[src/rtl/pipe_stage_skid.sv]
// Elastic pipeline-stage register with exception fence and stall counter.
// Define PIPE_STAGE_SKID_EN to add the skid register (registered in_ready).
module pipe_stage_skid #(
  parameter int DATA_W = 32,
  parameter int EXC_W  = 2,
  parameter int CNT_W  = 16
) (
  input  logic              clk,
  input  logic              reset,
  input  logic              flush,
  input  logic              in_valid,
  output logic              in_ready,
  input  logic [DATA_W-1:0] in_data,
  input  logic [EXC_W-1:0]  in_exc,
  output logic              out_valid,
  input  logic              out_ready,
  output logic [DATA_W-1:0] out_data,
  output logic [EXC_W-1:0]  out_exc,
  output logic [1:0]        occupancy,
  output logic [CNT_W-1:0]  stall_cnt
);

  typedef enum logic [1:0] {
    EMPTY = 2'd0,
    ONE   = 2'd1,
    FULL  = 2'd2
  } state_e;

  localparam logic [CNT_W-1:0] CNT_ONE = CNT_W'(1);
  localparam logic [CNT_W-1:0] CNT_MAX = '1;

  state_e             state_q;
  logic [DATA_W-1:0]  m_data_q;
  logic [EXC_W-1:0]   m_exc_q;
  logic [CNT_W-1:0]   stall_cnt_q;

  logic m_valid;
  logic fence;
  logic in_hs;
  logic out_hs;
  logic stall;

  assign m_valid = (state_q != EMPTY);

`ifdef PIPE_STAGE_SKID_EN
  logic [DATA_W-1:0]  s_data_q;
  logic [EXC_W-1:0]   s_exc_q;
  logic               s_valid;

  assign s_valid  = (state_q == FULL);
  // Invalid entries hold zero exc, so no valid qualifier is needed.
  assign fence    = (|m_exc_q) || (|s_exc_q);
  assign in_ready = !reset && !s_valid && !fence && !flush;
`else
  assign fence    = |m_exc_q;
  assign in_ready = !reset && (!m_valid || out_ready)
                    && !fence && !flush;
`endif

  assign in_hs     = in_valid && in_ready;
  assign out_hs    = m_valid && out_ready;
  assign stall     = m_valid && !out_ready;

  assign out_valid = m_valid;
  assign out_data  = m_data_q;
  assign out_exc   = m_exc_q;
  assign occupancy = state_q;
  assign stall_cnt = stall_cnt_q;

  always_ff @(posedge clk) begin
    if (reset || flush) begin
      state_q  <= EMPTY;
      m_data_q <= '0;
      m_exc_q  <= '0;
`ifdef PIPE_STAGE_SKID_EN
      s_data_q <= '0;
      s_exc_q  <= '0;
`endif
    end else begin
      unique case (state_q)
        EMPTY: begin
          if (in_hs) begin
            state_q  <= ONE;
            m_data_q <= in_data;
            m_exc_q  <= in_exc;
          end
        end
        ONE: begin
          if (in_hs && out_hs) begin
            m_data_q <= in_data;
            m_exc_q  <= in_exc;
`ifdef PIPE_STAGE_SKID_EN
          end else if (in_hs) begin
            state_q  <= FULL;
            s_data_q <= in_data;
            s_exc_q  <= in_exc;
`endif
          end else if (out_hs) begin
            state_q  <= EMPTY;
            m_data_q <= '0;
            m_exc_q  <= '0;
          end
        end
`ifdef PIPE_STAGE_SKID_EN
        FULL: begin
          if (out_hs) begin
            state_q  <= ONE;
            m_data_q <= s_data_q;
            m_exc_q  <= s_exc_q;
            s_data_q <= '0;
            s_exc_q  <= '0;
          end
        end
`endif
        default: begin
          state_q  <= EMPTY;
          m_data_q <= '0;
          m_exc_q  <= '0;
        end
      endcase
    end
  end

  always_ff @(posedge clk) begin
    if (reset) begin
      stall_cnt_q <= '0;
    end else if (stall && (stall_cnt_q != CNT_MAX)) begin
      stall_cnt_q <= stall_cnt_q + CNT_ONE;
    end
  end

endmodule

[config.mk]
export PLATFORM = asap7
export DESIGN_NAME = pipe_stage_skid
export DESIGN_NICKNAME = d
export VERILOG_FILES = /design/src/rtl/pipe_stage_skid.sv
export SDC_FILE = /design/constraint.sdc
export NUM_CORES = 1
export LEC_CHECK = 0
export BUFFER_PORTS_ARGS = -buffer_cell BUFx2_ASAP7_75t_R
export CAP_MARGIN = 20
export CORE_ASPECT_RATIO = 0.8
export CORE_UTILIZATION = 45
export CORNER = WC
export DETAILED_ROUTE_END_ITERATION = 12
export GPL_TIMING_DRIVEN = 0
export PLACE_DENSITY_LB_ADDON = 0.25
export SYNTH_ARGS = -nofsm -noshare
export SYNTH_HDL_FRONTEND = slang
export SYNTH_SLANG_ARGS = --single-unit
[constraint.sdc]
# times in ps, capacitances in fF
create_clock -name clk -period 393 [get_ports clk]
set_input_delay 98.25 -clock clk [delete_from_list [all_inputs] [get_ports clk]]
set_output_delay 98.25 -clock clk [all_outputs]
set_load 2 [all_outputs]
# [Yosys cells after proc, flatten, opt, wreduce, memory -nomap -nowiden]
# Index checks and enable logic that the tools add are counted.
[totals] regBits=52 mem_count=0 out_inout_bits=54 latchBits=0 ramBits=0 in_bits=39 rom_bits=0 elab_cells=42
[classes] reduce_logical=20 n_addsub=1 div=0 n_bitwise=0 mux=11 shift=0 order_cmp=0 mul=0 n_eq_ne=6
[op_table] cell="32-bit two-way mux" count=3
[op_table] cell="32-bit case mux with 2 select lines" count=1
[op_table] cell="16-bit by 1-bit adder with 16-bit output (second input constant)" count=1
[op_table] cell="16-bit inequality test (second input constant)" count=1
[op_table] cell="2-bit two-way mux" count=5
[op_table] cell="1-bit logical AND" count=8
[op_table] cell="2-bit case mux with 2 select lines" count=2
[op_table] cell="2-bit inequality test (second input constant)" count=3
[op_table] cell="1-bit logical NOT" count=5
[op_table] cell="3-bit inequality test (second input constant)" count=1
[op_table] cell="3-bit AND reduction" count=1
[op_table] cell="2-bit by 1-bit equality test with 1-bit output (second input constant)" count=1
[op_table] cell="2-bit logical NOT" count=1
[op_table] cell="1-bit logical OR" count=2
[op_table] cell="2-bit AND reduction" count=1
[op_table] cell="2-bit nonzero test" count=1
[op_table] cell="2-bit OR reduction" count=1

# [Longest topological paths before layout]
# Gate-level depths: netlist (run 1).
[depth] depth_word=10 mapped_depth=7 ltp_nobuf=5

# [Worst setup path before layout (run 1)]
# No wires, ideal clock.
[synth_timing] path_kind="register to register" from="reg stall_cnt_q[0], in the netlist stall_cnt[0]" to="reg stall_cnt_q[11], in the netlist stall_cnt[11]" required_time_ps=363.0 setup_ps=30.0 synth_period_minus_slack_ps=420.8 arrival_ps=390.8 slack_ps=-27.8 path_stages_with_launch=7 n_path_buf=1 cell_sequence="DFFHQNx1 > BUFx6f > OR5x1 > OR5x1 > AO21x2 > OR3x1 > AOI21x1"
[synth_between] elab_chain_cells=2 elab_cells_between_ends=3 cone_classes="add/sub (1); eq/ne (1); reduce/logical (1)"
[synth_rtl] element="from (decl)" line_no="35" text="logic [CNT_W-1:0] stall_cnt_q;"
[synth_rtl] element="from (signal assigned)" line_no="128" text="stall_cnt_q <= stall_cnt_q + CNT_ONE;"
[synth_rtl] element="parallel branches: the longest is 2 deep, another holds 16-bit by 1-bit adder with 16-bit output"
# Parallel ways; which one is timed is not known.
# A chain may end at the register's enable or synchronous reset.

# [Worst setup path in the final report (run 1)]
[layout_timing] from="reg stall_cnt_q[3], in the netlist stall_cnt[3]" to="reg stall_cnt_q[11], in the netlist stall_cnt[11]"
# Same word-level chain as after synthesis.

==> results_dict.tcl, run 1 <==
set metrics [dict create \
    cap_violations 0 \
    wirelength_um 678 \
    post-route-cell-area_um2 42.8 \
    crit_end "stall_cnt[11]" \
    fin_crit_ps 429 \
    cts_max_level 2 \
    rrSetupSlack_ps -36 \
    clock_latency_ps 87 \
    io_pins 93 \
    route.detailed.drc 0 \
    stdcell_count 423 \
    yosys.area.top_type_share_pct 46.7 \
    cts_made_buffers 5 \
    syn-instance-count 256 \
    skew_ps 9.63 \
    tritoncts "built" \
    finalSetupViolCount 15 \
    viasPerCell 6.23 \
    rsz0062_at_grt "yes" \
    power.leakage_nw 628 \
    cts_hold_buf 0 \
    ir_drop_v 0.00319 \
    track_usage_pct 7.61 \
    avgSynthCellArea_um2 0.124 \
    io_buffers 91 \
    worstRegToRegCells 5 \
    internal_power_uw 194 \
    p_seq_share_pct 50.2 \
    yosysUniqueCellTypes 27 \
    dp.cells 401 \
    rows 27 \
    r2r-start "stall_cnt[3]" \
    regArea_um2 14.9 \
    finalPower_uw 247 \
    crit_start "stall_cnt[3]" \
    pwr-share-clk_pct 40.0 \
    cp-start-kind "register" \
    synth_area_leaders "DFFHQNx1, AO32x1, BUFx2" \
    synth_top_cell_by_area "DFFHQNx1" \
    grt_overflow 0 \
    multi_input_area_um2 12.2 \
    max_stage_delay_ps 110 \
    num-fill-cells 393 \
    num_vias 2635 \
    holdCritPathClass "in2reg" \
    crit_chain "OR5x1 -> OR5x1 -> AO21x2 -> OR3x1 -> AOI21x1" \
    r2r-end "stall_cnt[11]" \
    drtAntennaViolNets 0 \
    layout-drive-gt1-share_pct 48.5 \
    fmax_mhz 2330 \
    critical_path_class "reg2reg" \
    die_w_um 11.4 \
    avgRoutedWirePerCell_um 1.60 \
    synth_ff_type "DFFHQNx1" \
    async_flop_share_pct 0 \
    power_density_nw_per_um2 5760 \
    die_y_um 9.52 \
    ys_seq_elements 51 \
    crit_fanout 5 \
    status "finished, violations left" \
    clk_path_buf_depth 2 \
    slowest_stage "DFFHQNx1" \
    violations "negative setup slack" \
    arrival_ps 502 \
    worst_ep_required_time_ps 466 \
    grt_pass1_vias 2445 \
    clock-sinks 51 \
    tightest_slew_ps 113 \
    layout-area-overhead-vs-synth_pct 34.6 \
    switching_power_uw 51.8 \
    slew_violations 0 \
    dr.pass1.iters 4 \
    slew_headroom_pct 64.8 \
    clk_pin_slew_ps 74 \
    floorplan.initialDensity_pct 46.7 \
    dpl_cell_area_um2 40.0 \
    synth_area_um2 31.8 \
    gp_congestion 0.539 \
    grt_pass1_wl_um 1080 \
    ys_seq_area_share_pct 46.7 \
    switching_share_pct 21.0 \
    cp-end-kind "register" \
    p_comb_share_pct 9.8 \
    coreArea_um2 68.1 \
    fin_crit_sh_pct 109 \
    yosysWarnings 1 \
    hold_violations 0 \
    setup_ws_ps -36.4 \
    drt_iter0_markers 45 \
    dp_hpwl_um 507 \
    n_antenna_cell 0 \
    nets 407 \
    grt_max_degree 17 \
    dieArea_um2 109 \
    cts_root_buffer "BUFx2" \
    synth_nets 295 \
    path_common_cell "OR5x1" \
]
==> how the worst min path moves through the flow <==
| stage | from | endpoint | slack, ps | cells after the start |
|---|---|---|---|---|
| 6_report | reset | stall_cnt[15] | 14 | 2 |
| 5_1_grt | reset | stall_cnt[15] | 8 | 2 |
| 4_1_cts | reset | stall_cnt[15] | 13 | 2 |
| 3_5_place_dp | stall_cnt[15] | stall_cnt[15] | 79 | 1 |
| 3_3_place_gp | stall_cnt[15] | stall_cnt[15] | 77 | 1 |
| 2_1_floorplan | stall_cnt[15] | stall_cnt[15] | 75 | 1 |
==> synth_stat cells (2+ instances only) <==
cell / number
INVx1: 52
DFFHQNx1: 51
AO32x1: 34
BUFx2: 32
AND2x2: 21
AND3x1: 10
OR3x1: 9
AO21x1: 7
NAND2x1: 7
OAI21x1: 6
AOI21x1: 4
OR2x2: 4
OR5x1: 3
AND4x1: 2
NOR2x1: 2
==> metal layers <==
layer / vias up / routed length, µm / track usage [%]
M7: - / 0 / 0
M3: 190 / 292 / 13.6
M5: 2 / 52 / 3.79
M1: 1068 / - / -
M6: 0 / 0 / 0
M4: 69 / 89 / 4.77
M2: 1306 / 244 / 15.4
==> power groups by stage <==
| stage | Clock [mW] | Combinational, mW | Sequential (mW) |
|---|---|---|---|
| 2_1_floorplan | 0 | 0.0134 | 0.129 |
| 3_3_place_gp | 0 | 0.0227 | 0.129 |
| 3_5_place_dp | 0 | 0.0229 | 0.129 |
| 4_1_cts | 0.0992 | 0.0237 | 0.124 |
| 5_1_grt | 0.102 | 0.0255 | 0.124 |
| 6_report | 0.0986 | 0.0243 | 0.124 |
==> timing repair <==
action / CTS / global route
setup buffers: 12 / 5
pin swaps: 8 / 14
setup endpoints to repair: 24 / 21
gates resized for setup: 9 / 6
==> state kept, by name, indices dropped and copies added, names as in the netlist <==
register and flops:
occupancy 1, out_data 32, out_exc 2, stall_cnt 16
==> cell families (layout without fill, tap and decap cells) <==
| logic type | count (synthesis) | after routing | synth area share (%) |
|---|---|---|---|
| buffers and inverters | 85 | 198 | 14.9 |
| AND/OR/NAND/NOR | 64 | 64 | 18.6 |
| AO/OA/AOI/OAI | 54 | 54 | 19.1 |
| flip-flops | 51 | 51 | 46.7 |
| other | 1 | 1 | 0.137 |
| XOR/XNOR | 1 | 1 | 0.550 |
==> cell type report <==
type / count / area share (%)
sequential: 51 / 34.7
tap: 54 / 3.68
inverter: 52 / 5.38
tie: 1 / 0.102
multi-input combinational: 119 / 28.5
buffer: 30 / 5.38
timing repair buffer: 108 / 18.9
clock buffer: 8 / 3.37
==> cells in the final DEF, fill, tap and decap left out, types with 4 or more instances in the layout <==
cell type / n
BUFx2: 133
INVx1: 51
DFFHQNx1: 51
AO32x1: 34
AND2x2: 20
AND3x1: 10
OR3x1: 9
BUFx3: 7
NAND2x1: 7
AO21x1: 6
OAI21x1: 6
OR2x2: 4
AOI21x1: 4
==> through the flow <==
step           worst slack [ps]  setup TNS (ps)  hold WS (ps)  utilization [%]
3_5_place_dp              -65.4           -2031          79.3             58.8
4_1_cts                   -41.3            -377          13.3             62.3
3_3_place_gp              -62.0           -1907          77.5             58.8
6_report                  -36.4            -324          13.9             62.9
5_1_grt                   -47.2            -589          7.59             62.9
2_1_floorplan             -27.8           -61.0          75.1                -
==> worst max-delay path: cells and delay by family (launching register included) <==
family	cells	cell delay, ps
flip-flops	1	110
AND/OR/NAND/NOR	3	233
AO/OA/AOI/OAI	2	71
No activity file was read; power rests on OpenSTA's default activity.
==> run 2, diff against run 1 <==
--- a/config.mk
+++ b/config.mk
@@ -5,14 +5,16 @@
 export SDC_FILE = /design/constraint.sdc
 export NUM_CORES = 1
 export LEC_CHECK = 0
+export ABC_AREA = 1
 export BUFFER_PORTS_ARGS = -buffer_cell BUFx2_ASAP7_75t_R
 export CAP_MARGIN = 20
 export CORE_ASPECT_RATIO = 0.8
-export CORE_UTILIZATION = 45
+export CORE_UTILIZATION = 48
 export CORNER = WC
+export CTS_CLUSTER_SIZE = 40
 export DETAILED_ROUTE_END_ITERATION = 12
 export GPL_TIMING_DRIVEN = 0
-export PLACE_DENSITY_LB_ADDON = 0.25
+export PLACE_DENSITY = 0.83
 export SYNTH_ARGS = -nofsm -noshare
 export SYNTH_HDL_FRONTEND = slang
 export SYNTH_SLANG_ARGS = --single-unit
==> results_dict.tcl, run 2 <==
set metrics [dict create \
    cts_made_buffers 5 \
    cap_violations 0 \
    synth_area_leaders "DFFHQNx1, NAND2x1, NAND3x1" \
    post-route-cell-area_um2 52.7 \
    fmax_mhz 2450 \
    cp-end-kind "output port" \
    clock-sinks 51 \
    synth.most_common_cell "INVx1" \
    synth_top_cell_by_area "DFFHQNx1" \
    cts_hold_buf 0 \
    skew_ps 9.38 \
    power.leakage_nw 706 \
    grt_pass1_vias 3002 \
    tightest_slew_ps 139 \
    place_ws_ps -50.6 \
    hold_violations 0 \
    hold_ws_ps 20.5 \
    status "finished, violations left" \
    grt_max_degree 16 \
    die_y_um 10.3 \
    nets 490 \
    cts_root_buffer "BUFx2" \
    clk_pin_slew_ps 74 \
    syn-instance-count 330 \
    slew_headroom_pct 56.7 \
    die_w_um 12.3 \
    drtAntennaViolNets 0 \
    finalSetupViolCount 1 \
    slew_violations 0 \
    synth_commonest_cells "INVx1, NAND2x1, DFFHQNx1, AOI21x1, NAND3x1" \
    ys_seq_area_share_pct 36.4 \
    async_flop_share_pct 0 \
    arrival_ps 310 \
    avgSynthCellArea_um2 0.124 \
    rows 30 \
    final_cell_mix "BUFx2, INVx1, NAND2x1" \
    layout-area-overhead-vs-synth_pct 28.8 \
    tritoncts "built" \
    yosysUniqueCellTypes 25 \
    gp_congestion 0.557 \
    dr.pass1.iters 5 \
    avgRoutedWirePerCell_um 1.61 \
    viasPerCell 5.93 \
    power_density_nw_per_um2 4390 \
    dp.cells 480 \
    dpl_cell_area_um2 49.4 \
    critical_path_class "reg2out" \
    synth_ff_type "DFFHQNx1" \
    clock_latency_ps 86 \
    num_vias 3035 \
    drt_iter0_markers 72 \
    ys_seq_elements 51 \
    synth_area_um2 40.9 \
    wirelength_um 824 \
    rsz0062_at_grt "yes" \
    crit_fanout 2 \
    stdcell_count 512 \
    worst_ep_required_time_ps 295 \
    layout-drive-gt1-share_pct 36.9 \
    track_usage_pct 8.04 \
    ir_drop_v 0.00262 \
    synth_nets 369 \
    setup_ws_ps -15.6 \
    cp-start-kind "register" \
    cts_max_level 2 \
    clk_path_buf_depth 2 \
    grt_overflow 0 \
    fin_crit_ps 409 \
    coreArea_um2 83.1 \
    io_pins 93 \
    final_common_cell "BUFx2" \
    yosys.area.top_type_share_pct 36.4 \
    route.detailed.drc 0 \
    dieArea_um2 126 \
    largest_reg_flops 32 \
    holdCritPathClass "in2reg" \
    violations "negative setup slack" \
    grt_pass1_wl_um 1300 \
    fin_crit_sh_pct 104 \
    yosysWarnings 1 \
    floorplan.initialDensity_pct 49.2 \
    io_buffers 90 \
    dp_hpwl_um 629 \
    n_antenna_cell 0 \
]
-- run 2: kinds of logic (layout without fill, tap and decap cells) --
kind of cell    count (synthesis)  after routing  synth area share, %
flops                          51             51                 36.4
other cells                     1              1                0.107
compound gates                 59             59                 18.1
simple gates                  119            119                 30.5
xor+xnor                        7              7                 2.75
buf+inv                        93            215                 12.1
-- run 2: path summary, 6_finish.rpt --
kind,from,end,slack [ps],cells after the start
max,occupancy[0],in_ready,-16,3
min,reset,stall_cnt[7],20,2
max reg2reg,stall_cnt[10],stall_cnt[6],10,8
min reg2reg,stall_cnt[15],stall_cnt[15],81,1
-- run 2: where the power goes --
part	internal, mW	switching [mW]	total [mW]
sequential	0.123	0.000629	0.124
combinational	0.0114	0.0167	0.0286
clock	0.0406	0.0383	0.0789
-- run 2: worst max-delay path: stages, from the launching register on --
cell	delay, ps
DFFHQNx1	94
OR2x2	37
AND4x2	60
BUFx6f	32
-- run 2: what timing repair did --
item / 4_1_cts / 5_1_grt
pin swaps: 7 / 9
gates resized for setup: 8 / 16
gates cloned: 2 / 0
setup buffers: 16 / 7
setup endpoints to repair: 35 / 33
-- run 2: layout make-up --
type | count | area [µm²]
Sequential cell | 51 | 14.9
Multi-Input combinational cell | 185 | 21.2
Tap cell | 60 | 1.75
Tie cell | 1 | 0.0437
Fill cell | 462 | 30.4
Buffer | 15 | 1.56
Inverter | 77 | 3.53
Clock buffer | 8 | 1.08
Timing Repair Buffer | 115 | 8.63
-- run 2: through the flow --
step	util (%)	TNS [ps]	power, mW
3_3_place_gp	59.4	-1169	0.157
3_5_place_dp	59.4	-1358	0.157
5_1_grt	63.4	-35.5	0.237
6_report	63.4	-15.6	0.231
4_1_cts	62.3	-18.8	0.232
2_1_floorplan	-	0	0.147
-- run 2: layer usage --
layer	wire, µm	vias up	share of wire, %	GRT usage [%]
M7	0	-	0	0
M2	300	1555	36	16.6
M3	373	179	45	15.4
M5	52	0	6.3	3.59
M1	-	1243	-	-
M4	98	58	12	3.97
M6	0	0	0	0
==> run 3, diff against run 2 <==
--- a/config.mk
+++ b/config.mk
@@ -9,12 +9,14 @@
 export BUFFER_PORTS_ARGS = -buffer_cell BUFx2_ASAP7_75t_R
 export CAP_MARGIN = 20
 export CORE_ASPECT_RATIO = 0.8
+export CORE_MARGIN = 1
 export CORE_UTILIZATION = 48
 export CORNER = WC
 export CTS_CLUSTER_SIZE = 40
 export DETAILED_ROUTE_END_ITERATION = 12
 export GPL_TIMING_DRIVEN = 0
 export PLACE_DENSITY = 0.83
+export SETUP_SLACK_MARGIN = 5.0
 export SYNTH_ARGS = -nofsm -noshare
 export SYNTH_HDL_FRONTEND = slang
 export SYNTH_SLANG_ARGS = --single-unit
==> results_dict.tcl, run 3 (synthesized netlist as in run 2, its figures left out) <==
set metrics [dict create \
    clock_latency_ps 86 \
    pwr-share-clk_pct 27.8 \
    rrSetupSlack_ps 6 \
    slew_headroom_pct 56.6 \
    crit_fanout 2 \
    multi_input_area_um2 21.2 \
    cp-end-kind "output port" \
    wirelength_um 816 \
    worstRegToRegCells 9 \
    max_stage_delay_ps 94 \
    layout-area-overhead-vs-synth_pct 30.8 \
    place_ws_ps -47.2 \
    clk_path_buf_depth 2 \
    dieArea_um2 126 \
    num-fill-cells 458 \
    p_seq_share_pct 58.1 \
    rsz0062_at_grt "yes" \
    hp-start "reset" \
    clk_pin_slew_ps 70 \
    whs_path_depth 2 \
    cap_violations 0 \
    cts_hold_buf 0 \
    crit_chain "OR2x2 -> AND4x1 -> BUFx6f -> BUFx6f" \
    grt_overflow 0 \
    dp_hpwl_um 629 \
    p_comb_share_pct 14.1 \
    tightest_slew_ps 139 \
    worstHoldEndpoint "stall_cnt[7]" \
    tritoncts "built" \
    coreArea_um2 83.1 \
    slowest_stage "DFFHQNx1" \
    die_y_um 10.3 \
    holdCritPathClass "in2reg" \
    final_cell_mix "BUFx2, INVx1, NAND2x1" \
    io_buffers 90 \
    slew_violations 0 \
    skew_ps 10.1 \
    track_usage_pct 7.99 \
    floorplan.initialDensity_pct 49.2 \
    regArea_um2 14.9 \
    io_pins 93 \
    clock-sinks 51 \
    viasPerCell 5.79 \
    dp.cells 480 \
    n_antenna_cell 0 \
    grt_max_degree 15 \
    die_w_um 12.3 \
    power_density_nw_per_um2 3990 \
    cp-start-kind "register" \
    cts_made_buffers 5 \
    internal_power_uw 158 \
    layout-drive-gt1-share_pct 38.0 \
    final_common_cell "BUFx2" \
    fin_crit_ps 413 \
    switching_share_pct 25.5 \
    largest_reg_flops 32 \
    drt_iter0_markers 52 \
    switching_power_uw 54.4 \
    grt_pass1_vias 2992 \
    grt_pass1_wl_um 1310 \
    worst_ep_required_time_ps 295 \
    nets 501 \
    num_vias 3028 \
    rows 30 \
    cts_max_level 2 \
    hold_violations 0 \
    fin_crit_sh_pct 105 \
    power.leakage_nw 730 \
    path_delay_family "flip-flops" \
    path_common_cell "BUFx6f" \
    avgRoutedWirePerCell_um 1.56 \
    hold_ws_ps 15.6 \
    r2r-start "stall_cnt[0]" \
    critical_path_class "reg2out" \
    gp_congestion 0.551 \
    route.detailed.drc 0 \
    cts_root_buffer "BUFx2" \
    r2r-end "stall_cnt[11]" \
    ir_drop_v 0.00157 \
    violations "negative setup slack" \
    crit_buf_inv 2 \
    arrival_ps 314 \
    setup_ws_ps -19.7 \
    status "finished, violations left" \
    dr.pass1.iters 2 \
    stdcell_count 523 \
    finalSetupViolCount 1 \
    drtAntennaViolNets 0 \
    fmax_mhz 2420 \
]
-- run 3: cell count changes in the layout (fill, tap and decap cells not counted) --
cell,before,now
AND4x1,0,1
AND4x2,1,0
BUFx2,115,125
BUFx24,1,0
BUFx3,16,12
BUFx6f,4,10
INVx1,68,69
INVx2,8,6
INVx3,0,1
-- run 3: repair_timing --
item	4_1_cts	5_1_grt
gates resized for setup	9	19
endpoints found under the hold margin	0	0
pin swaps	5	8
cloned	0	2
setup buffers	16	17
endpoints found under the setup margin	35	32
-- run 3: cell type report --
type                       count  share of cell area, %
buffer                        16                   3.54
clock buffer                   8                   1.34
inverter                      77                   6.60
multi-input combinational    185                   39.6
sequential                    51                   27.8
tap                           60                   3.27
tie                            1                 0.0818
timing repair buffer         125                   17.7
-- run 3: power groups by stage --
stage | Clock [mW] | Sequential (mW) | Combinational [mW]
final | 0.0594 | 0.124 | 0.0300
after detailed placement | 0 | 0.129 | 0.0284
after global routing | 0.0640 | 0.124 | 0.0315
after CTS | 0.0604 | 0.124 | 0.0293
after global placement | 0 | 0.129 | 0.0282
after floorplan | 0 | 0.129 | 0.0183
-- run 3: stage by stage --
step / setup TNS [ps] / instance area (µm²) / power (mW) / util [%]
after detailed placement: -1209 / 49.5 / 0.157 / 59.5
final: -19.7 / 53.5 / 0.213 / 64.4
after CTS: -21.5 / 51.6 / 0.214 / 62.1
after global routing: -54.2 / 53.5 / 0.220 / 64.4
after floorplan: 0 / 41.2 / 0.147 / -
after global placement: -1179 / 49.5 / 0.157 / 59.5
-- run 3: routing by layer --
metal / GRT usage, % / wire length [µm] / vias to the layer above
M1: - / - / 1265
M7: 0 / 0 / -
M4: 3.33 / 83 / 59
M2: 16.8 / 316 / 1542
M3: 15.5 / 361 / 162
M6: 0 / 0 / 0
M5: 3.49 / 54 / 0
-- run 3: how the worst max path moves through the flow --
stage,to,from,cells past startpoint,slack (ps)
2_1_floorplan,out_data[10],out_ready,7,5
5_1_grt,in_ready,occupancy[0],4,-33
3_5_place_dp,out_data[10],out_ready,8,-47
3_3_place_gp,out_data[10],out_ready,8,-47
6_report,in_ready,occupancy[0],4,-20
4_1_cts,in_ready,occupancy[0],4,-22
